===== config.mk =====
export PLATFORM = ihp-sg13g2
export DESIGN_NAME = rv_lsu
export DESIGN_NICKNAME = d
export VERILOG_FILES = /design/src/rtl/rv_lsu.sv
export SDC_FILE = /design/constraint.sdc
export NUM_CORES = 1
export LEC_CHECK = 0
export BUFFER_PORTS_ARGS = -buffer_cell sg13g2_buf_2
export CORE_ASPECT_RATIO = 0.75
export CORE_UTILIZATION = 40
export CTS_BUF_LIST = sg13g2_buf_8
export CTS_CLUSTER_SIZE = 5
export DETAILED_ROUTE_END_ITERATION = 10
export PLACE_DENSITY = 0.66
export SETUP_SLACK_MARGIN = 0.05
export SYNTH_ARGS = -nofsm -noshare
export SYNTH_HDL_FRONTEND = slang
export SYNTH_SLANG_ARGS = --single-unit
export TNS_END_PERCENT = 1

===== constraint.sdc =====
create_clock -name clk -period 1.23 [get_ports clk]
set_input_delay 0 -clock clk [delete_from_list [all_inputs] [get_ports clk]]
set_output_delay 0 -clock clk [all_outputs]
set_load 0.02 [all_outputs]

===== src/rtl/rv_lsu.sv =====
// RV32I load/store unit: word-access initiator with sub-word store read-modify-write.
// Optional address range check enabled by defining RV_LSU_BOUNDS_CHECK_EN.
module rv_lsu #(
  parameter int DMEM_DEPTH = 1024
) (
  input  logic        clk,
  input  logic        reset_n,
  input  logic        req_valid_i,
  output logic        req_ready_o,
  input  logic        req_store_i,
  input  logic [2:0]  req_funct3_i,
  input  logic [31:0] req_addr_i,
  input  logic [31:0] req_wdata_i,
  output logic        rsp_valid_o,
  input  logic        rsp_ready_i,
  output logic [31:0] rsp_rdata_o,
  output logic        rsp_err_o,
  output logic [31:0] dmem_addr_o,
  output logic        dmem_wr_o,
  output logic [31:0] dmem_wr_data_o,
  input  logic [31:0] dmem_data_i
);
  localparam int IDX_W = $clog2(DMEM_DEPTH);

  typedef enum logic [1:0] {IDLE, ACCESS, MERGE, RESP} state_t;
  state_t state, state_nxt;

  logic             store_q;
  logic [2:0]       funct3_q;
  logic [IDX_W+1:0] addr_q;
  logic [31:0]      wdata_q;
  logic [31:0]      merge_q;
  logic [31:0]      rdata_q;
  logic             err_q;
  logic [IDX_W-1:0] idx_hold_q;
  logic             accept;
  logic             req_legal;
  logic             is_sw;
  logic [IDX_W-1:0] idx_cur;

  function automatic logic legal_f(input logic st, input logic [2:0] f3, input logic [1:0] lo);
    logic ok;
    ok = st ? (f3 inside {3'b000, 3'b001, 3'b010})
            : (f3 inside {3'b000, 3'b001, 3'b010, 3'b100, 3'b101});
    if (f3[1:0] == 2'b01 && lo[0]) ok = 1'b0;
    if (f3[1:0] == 2'b10 && lo != 2'b00) ok = 1'b0;
    return ok;
  endfunction

  function automatic logic [31:0] load_ext(input logic [31:0] word, input logic [1:0] lo,
                                           input logic [2:0] f3);
    logic [31:0] sh;
    sh = word >> {lo, 3'b000};
    case (f3)
      3'b000:  return {{24{sh[7]}}, sh[7:0]};
      3'b001:  return {{16{sh[15]}}, sh[15:0]};
      3'b100:  return {24'h0, sh[7:0]};
      3'b101:  return {16'h0, sh[15:0]};
      default: return word;
    endcase
  endfunction

  function automatic logic [31:0] store_merge(input logic [31:0] word, input logic [1:0] lo,
                                              input logic [2:0] f3, input logic [31:0] wd);
    logic [31:0] r;
    r = word;
    if (f3[0] == 1'b0) r[{lo, 3'b000} +: 8] = wd[7:0];
    else               r[{lo[1], 4'b0000} +: 16] = wd[15:0];
    return r;
  endfunction

`ifdef RV_LSU_BOUNDS_CHECK_EN
  assign req_legal = legal_f(req_store_i, req_funct3_i, req_addr_i[1:0]) &&
                     (req_addr_i[31:IDX_W+2] == '0);
`else
  // Upper address bits are intentionally dropped, so addresses alias.
  logic unused_addr_hi;
  assign unused_addr_hi = ^req_addr_i[31:IDX_W+2];
  assign req_legal = legal_f(req_store_i, req_funct3_i, req_addr_i[1:0]);
`endif

  assign accept  = req_valid_i && req_ready_o;
  assign is_sw   = store_q && (funct3_q[1:0] == 2'b10);
  assign idx_cur = addr_q[IDX_W+1:2];

  always_ff @(posedge clk) begin
    if (!reset_n) state <= IDLE;
    else          state <= state_nxt;
  end

  always_comb begin
    state_nxt = state;
    case (state)
      IDLE:    if (accept) state_nxt = req_legal ? ACCESS : RESP;
      ACCESS:  state_nxt = (store_q && !is_sw) ? MERGE : RESP;
      MERGE:   state_nxt = RESP;
      RESP:    if (rsp_ready_i) state_nxt = IDLE;
      default: state_nxt = IDLE;
    endcase
  end

  always_comb begin
    req_ready_o    = reset_n && (state == IDLE);
    rsp_valid_o    = (state == RESP);
    dmem_wr_o      = reset_n && (((state == ACCESS) && is_sw) || (state == MERGE));
    dmem_wr_data_o = 32'h0;
    if (state == MERGE)                dmem_wr_data_o = merge_q;
    else if (state == ACCESS && is_sw) dmem_wr_data_o = wdata_q;
    dmem_addr_o = {{(32 - IDX_W){1'b0}},
                   ((state == ACCESS) || (state == MERGE)) ? idx_cur : idx_hold_q};
  end

  assign rsp_rdata_o = rdata_q;
  assign rsp_err_o   = err_q;

  always_ff @(posedge clk) begin
    if (!reset_n) begin
      store_q    <= 1'b0;
      funct3_q   <= 3'b000;
      addr_q     <= '0;
      wdata_q    <= 32'h0;
      merge_q    <= 32'h0;
      rdata_q    <= 32'h0;
      err_q      <= 1'b0;
      idx_hold_q <= '0;
    end else begin
      // Request capture: errors go straight to the response with zero data.
      if (accept) begin
        store_q  <= req_store_i;
        funct3_q <= req_funct3_i;
        addr_q   <= req_addr_i[IDX_W+1:0];
        wdata_q  <= req_wdata_i;
        err_q    <= !req_legal;
        rdata_q  <= 32'h0;
      end
      // Access stage: memory read data is consumed the same cycle it is addressed.
      if (state == ACCESS) begin
        idx_hold_q <= idx_cur;
        if (!store_q) rdata_q <= load_ext(dmem_data_i, addr_q[1:0], funct3_q);
        merge_q <= store_merge(dmem_data_i, addr_q[1:0], funct3_q, wdata_q);
      end
    end
  end
endmodule


==> flow_summary.yaml, run 1 <==
run_status:
  violations: "fanout limit, setup timing"
  outcome: "finished with violations"
timing:
  rsz0062_at_grt: "yes"
  setup_viol: 19
  tightest_slew_ns: 0.407
  slew_violations: 0
  fin_hold_ws_ns: 0.106
  drv_fanout: 1
  min_period_over_period_pct: 104
  setup_ws_ns: -0.0534
  hold_viol: 0
  clock_skew_ns: 0.00790
  slew_headroom_pct: 83.8
  fin_crit_ns: 1.28
  max_freq_mhz: 779
clock_network:
  clk_latency_ns: 0.31
  clk_path_buf_depth: 3
  clk_pin_slew_ns: 0.02
  cts_sinks: 125
  htreeDepth: 5
  cts_tree: "built"
  cts_root_buf: "buf_8"
  cts_buffers: 49
place:
  globalplace.congestion: 0.531
  portBuffers: 161
  dp_cells: 1143
  post_dp_cell_area_um2: 15200
  dp_hpwl_um: 25800
synthesis:
  ys_seq_elements: 125
  synth_top_area_share_pct: 49.2
  ys.flop_type: "dfrbpq_1"
  synth_area_um2: 12400
  ys_seq_area_share_pct: 49.2
  synthTopCellsByCount: "dfrbpq_1, inv_1, buf_1, nand3_1, o21ai_1"
  synth.distinct_cells: 31
  ys_top_cells_by_area: "dfrbpq_1, nand3_1, o21ai_1, buf_1, a22oi_1"
  synth_warnings: 1
  yosys.cell_count.top_type: "dfrbpq_1"
  synth_top_area_cell: "dfrbpq_1"
  syn_inst: 823
  syn_avg_cell_area_um2: 15.1
layout:
  fin_nets: 1393
  syn_to_final_growth_pct: 46.1
  final_cells: 1290
  design_area_um2: 18200
  drive_gt1_share_pct: 23.0
  n_antenna_cell: 0
global_route:
  grt-ovfl-total: 0
  track_usage_pct: 10.1
  grt_pass1_wl_um: 52000
  antenna_found_initial: 0
  grt_pass1_vias: 7414
  grt_max_degree: 17
floorplanning:
  core_region_area_um2: 30700
  die_h_um: 188
  initial_core_util_pct: 40.5
  nWellTaps: 0
  ioPinCount: 204
  placementRows: 40
  die_w_um: 239
  die-area_um2: 44800
power_and_ir_drop:
  p_leak_uw: 0.911
  ir_drop_mv: 11.1
  power_density_nw_per_um2: 675
route:
  wl_per_cell_um: 26.6
  drcViolationCount: 0
  first_pass_iters: 5
  vias: 7122
  ant_nets: 0
  viasPerCell: 5.52
  drt_iter0_drc: 468
  wirelength_um: 34400
worst_hold_path:
  hp-class: "input port to flop"
  worstHoldPathCells: 4
worst_setup_path:
  crit_arrival_ns: 1.28
  required_ns: 1.23
  crit_path_max_fanout: 7
  timing_worst_setup_path_type: "flop to output port"
  endpoint_kind: "output port"
  cp-start-kind: "flop"
  reg2reg_depth: 5
run:
  cap_violations: 0
==> layer usage <==
layer	wire, um	track usage [%]	vias up
Metal1	-	-	3715
Metal2	17400	24.1	3198
Metal3	15700	16.8	207
Metal4	1280	0.146	2
Metal5	5	0	-
==> repair_timing <==
item	CTS	global route
hold buffers	84	0
hold endpoints to repair	88	0
endpoints found under the setup margin	66	156
pin swaps	11	24
resized for setup	33	33
setup buffers	11	0
==> cells in the final DEF, fill, tap and decap left out, types with 3 or more instances in the layout <==
cell	netlist	routed
a21o_1	4	3
nor2b_2	2	4
nor2b_1	5	3
mux2_1	19	19
nor2_1	14	13
buf_8	4	69
buf_1	89	67
dfrbpq_2	0	7
nand2b_1	23	21
o21ai_1	84	84
dfrbpq_1	125	118
and3_1	18	18
nor3_1	22	19
a21oi_1	37	37
nand3_1	89	89
nor3_2	2	5
tiehi	1	125
a22oi_1	56	56
nand2_1	81	81
a221oi_1	33	33
inv_1	92	93
tielo	1	22
dlygate4sd3_1	0	84
buf_2	10	197
buf_16	0	3
==> critical path: stages, from the launching register on <==
cell and delay [ns]:
dfrbpq_2 0.20, nand2b_2 0.12, nor3_2 0.16, buf_8 0.14
buf_16 0.07, buf_16 0.06, a22oi_1 0.06, inv_1 0.07
buf_8 0.09
==> per-stage QoR <==
stage	power (uW)	TNS (ns)	setup WS (ns)	util, %
finish	12300	-0.241	-0.0534	59.2
CTS	12200	-1.11	-0.0538	58.7
floorplan	7090	0	0.0776	-
global route	12700	-3.24	-0.125	59.2
detailed placement	7710	0	0.0331	49.5
global placement	7690	0	0.0536	49.5
==> cell type report <==
class,instances,area (um2)
fill,1651,12500
sequential,125,6140
clock buffer,49,1160
clock inverter,3,16.3
timing repair buffer,373,4280
inverter,92,504
multi-input combinational,501,5020
tie,147,1070
==> power by group <==
group | total, uW | switching, uW | internal, uW
logic | 1780 | 969 | 813
clock network | 4320 | 1410 | 2910
registers | 6170 | 166 | 6000
==> cell families (layout without fill, tap and decap cells) <==
| family | after synthesis | count (layout) | synth area share (%) |
|---|---|---|---|
| other | 2 | 147 | 0.117 |
| AND/OR/NAND/NOR | 267 | 267 | 19.1 |
| buffers and inverters | 195 | 517 | 10.7 |
| XOR/XNOR | 1 | 1 | 0.117 |
| AO/OA/AOI/OAI | 214 | 214 | 18.0 |
| multiplexers | 19 | 19 | 2.77 |
| flip-flops | 125 | 125 | 49.2 |
==> final timing paths <==
path,startpoint,to,slack (ns)
setup reg to reg,funct3_q[1],rsp_rdata_o[9],0.01
setup / recovery,state[1],dmem_wr_data_o[26],-0.05
hold / removal,reset_n,addr_q[11],0.11
hold reg to reg,wdata_q[16],wdata_q[16],0.29
==> state kept, by name, indices dropped and copies added (netlist names) <==
name / flops
merge_q: 32
rsp_rdata_o: 32
wdata_q: 32
addr_q: 12
idx_hold_q: 10
funct3_q: 3
state: 2
rsp_err_o: 1
store_q: 1
(Power assumes the default switching activity.)
==> inputs of run 2 (changes only) <==
Clock period 1.23 ns to 1.1 ns, I/O delays scaled along.
==> run 2 against run 1 <==
Against the previous run:
- the run still ends with fanout limit, setup timing unresolved
- global-route usage grew 0.14 points
- die area did not move
- final cell count increased by 1.6%
- cell area up 2.7%
- total power rose by 13%
- first-iteration DRC count down 2.4%
- hold slack worse by 0.094 ns
- utilization rose by 1.6 points
- sequential power increased by 12%
- clock-buffer cell count unchanged
- clock power grew 12%
- largest cell class unchanged
==> flow_summary.yaml, run 2 (synthesized netlist as in run 1, its figures left out) <==
worst_setup_path:
  crit_buf_inv: 4
  cp-start-kind: "flop"
  crit_path_max_fanout: 8
  crit_arrival_ns: 1.24
  endpoint_kind: "output port"
  slowest_stage: "dfrbpq_2"
  rrSetupSlack_ns: -0.07
  r2r_end: "rsp_rdata_o[2]"
  required_ns: 1.10
  path_cells: "nand2b_2 > nor3_2 > buf_8 > buf_4 > a22oi_1 > inv_1 > buf_8"
  timing_worst_setup_path_type: "flop to output port"
  crit_family: "buffers and inverters"
  critical_path.most_common_cell: "buf_8"
  reg2reg_from: "state[1]"
  max_stage_delay_ns: 0.20
  reg2reg_depth: 9
power_and_ir_drop:
  p_switching_uw: 2880
  comb_power_share_pct: 15.7
  p_leak_uw: 0.893
  ir_drop_mv: 11.7
  power_uw: 13900
  power_density_nw_per_um2: 744
  p_int_uw: 11000
  power_frac_clock_pct: 34.7
  sw_frac_of_total_pct: 20.8
  power_frac_seq_pct: 49.6
layout:
  n_antenna_cell: 0
  nFillCells: 1625
  multi_input_area_um2: 5060
  mostFrequentLayoutCells: "buf_2, tiehi, dfrbpq_1"
  syn_to_final_growth_pct: 50.1
  fin_nets: 1413
  register_area_um2: 6140
  design_area_um2: 18700
  mostFrequentLayoutCell: "buf_2"
  drive_gt1_share_pct: 24.7
route:
  wl_per_cell_um: 26.9
  viasPerCell: 5.53
  vias: 7244
  first_pass_iters: 5
  ant_nets: 0
  drcViolationCount: 0
  wirelength_um: 35200
  drt_iter0_drc: 457
global_route:
  grt_pass1_wl_um: 52600
  antenna_found_initial: 0
  grt_max_degree: 17
  grt-ovfl-total: 0
  track_usage_pct: 10.2
  grt_pass1_vias: 7542
clock_network:
  cts_sinks: 125
  clk_path_buf_depth: 3
  htreeDepth: 5
  clk_pin_slew_ns: 0.02
  clk_latency_ns: 0.30
  cts_buffers: 49
  cts_tree: "built"
  cts_root_buf: "buf_8"
run_status:
  violations: "fanout limit, setup timing"
  outcome: "finished with violations"
timing:
  min_period_over_period_pct: 113
  drv_fanout: 1
  rsz0062_at_grt: "yes"
  hold_viol: 0
  tightest_slew_ns: 0.288
  fin_crit_ns: 1.24
  max_freq_mhz: 804
  clock_skew_ns: 0.00350
  setup_ws_ns: -0.144
  setup_tns_ns: -4.51
  slew_violations: 0
  slew_headroom_pct: 88.5
  setup_viol: 80
place:
  globalplace.congestion: 0.519
  dp_slack_ns: -0.0973
  post_dp_cell_area_um2: 15500
  portBuffers: 161
  dp_hpwl_um: 26500
floorplanning:
  die_w_um: 239
  placementRows: 40
  die-area_um2: 44800
  initial_core_util_pct: 40.5
  core_region_area_um2: 30700
  nWellTaps: 0
  die_h_um: 188
  ioPinCount: 204
run:
  cap_violations: 0
worst_hold_path:
  worstHoldPathCells: 3
  min_to: "merge_q[11]"
  hold_path_startpoint: "dmem_data_i[11]"
  hp-class: "input port to flop"
[run 2: timing repair]
item	CTS	global route
gates resized for setup	64	41
endpoints found under the setup margin	141	161
pin swaps	16	36
hold buffers	81	0
hold endpoints to repair	87	0
setup buffers	9	0
[run 2: how the worst max path moves through the flow]
stage,from,endpoint,slack [ns],depth (start not counted)
final,state[1],dmem_wr_data_o[25],-0.14,7
after detailed placement,addr_q[1],rsp_rdata_o[26],-0.1,6
after global routing,state[1],dmem_wr_data_o[23],-0.24,7
after global placement,addr_q[0],merge_q[9],-0.04,6
after floorplan,state[0],rsp_rdata_o[30],-0.05,8
after CTS,state[1],dmem_wr_data_o[30],-0.12,7
[run 2: final cells by class]
type	instances	area share, %
Sequential cell	125	32.9
Multi-Input combinational cell	501	27.1
Timing Repair Buffer	393	25.3
Clock buffer	49	6.19
Tie cell	147	5.71
Inverter	92	2.75
Clock inverter	3	0.0874
[run 2: metrics by stage]
step,std cells,util [%],hold WS (ns)
after global routing,1310,60.8,0.00217
after global placement,1168,50.4,0.175
final,1310,60.8,0.0124
after CTS,1310,59.9,0.00210
after floorplan,968,-,0.106
after detailed placement,1168,50.4,0.175
[run 2: layer usage]
metal   vias to the layer above  track usage, %  wire length (um)
Metal4                        5           0.282              1130
Metal2                     3284            24.3             18100
Metal3                      201            17.0             15900
Metal1                     3754               -                 -
Metal5                        -               0                58
[run 2: worst register-to-register path, delay by kind of cell, from the launching register on]
family / cells / stage delay [ns]
flops: 1 / 0.20
simple gates: 4 / 0.40
buf+inv: 5 / 0.43
[run 2: power by group through the flow]
stage / logic, uW / clock network [uW] / registers, uW
after global placement: 1720 / 0 / 6930
after floorplan: 997 / 0 / 6930
after CTS: 2030 / 4850 / 6890
after detailed placement: 1740 / 0 / 6930
after global routing: 2350 / 5110 / 6920
final: 2170 / 4820 / 6900
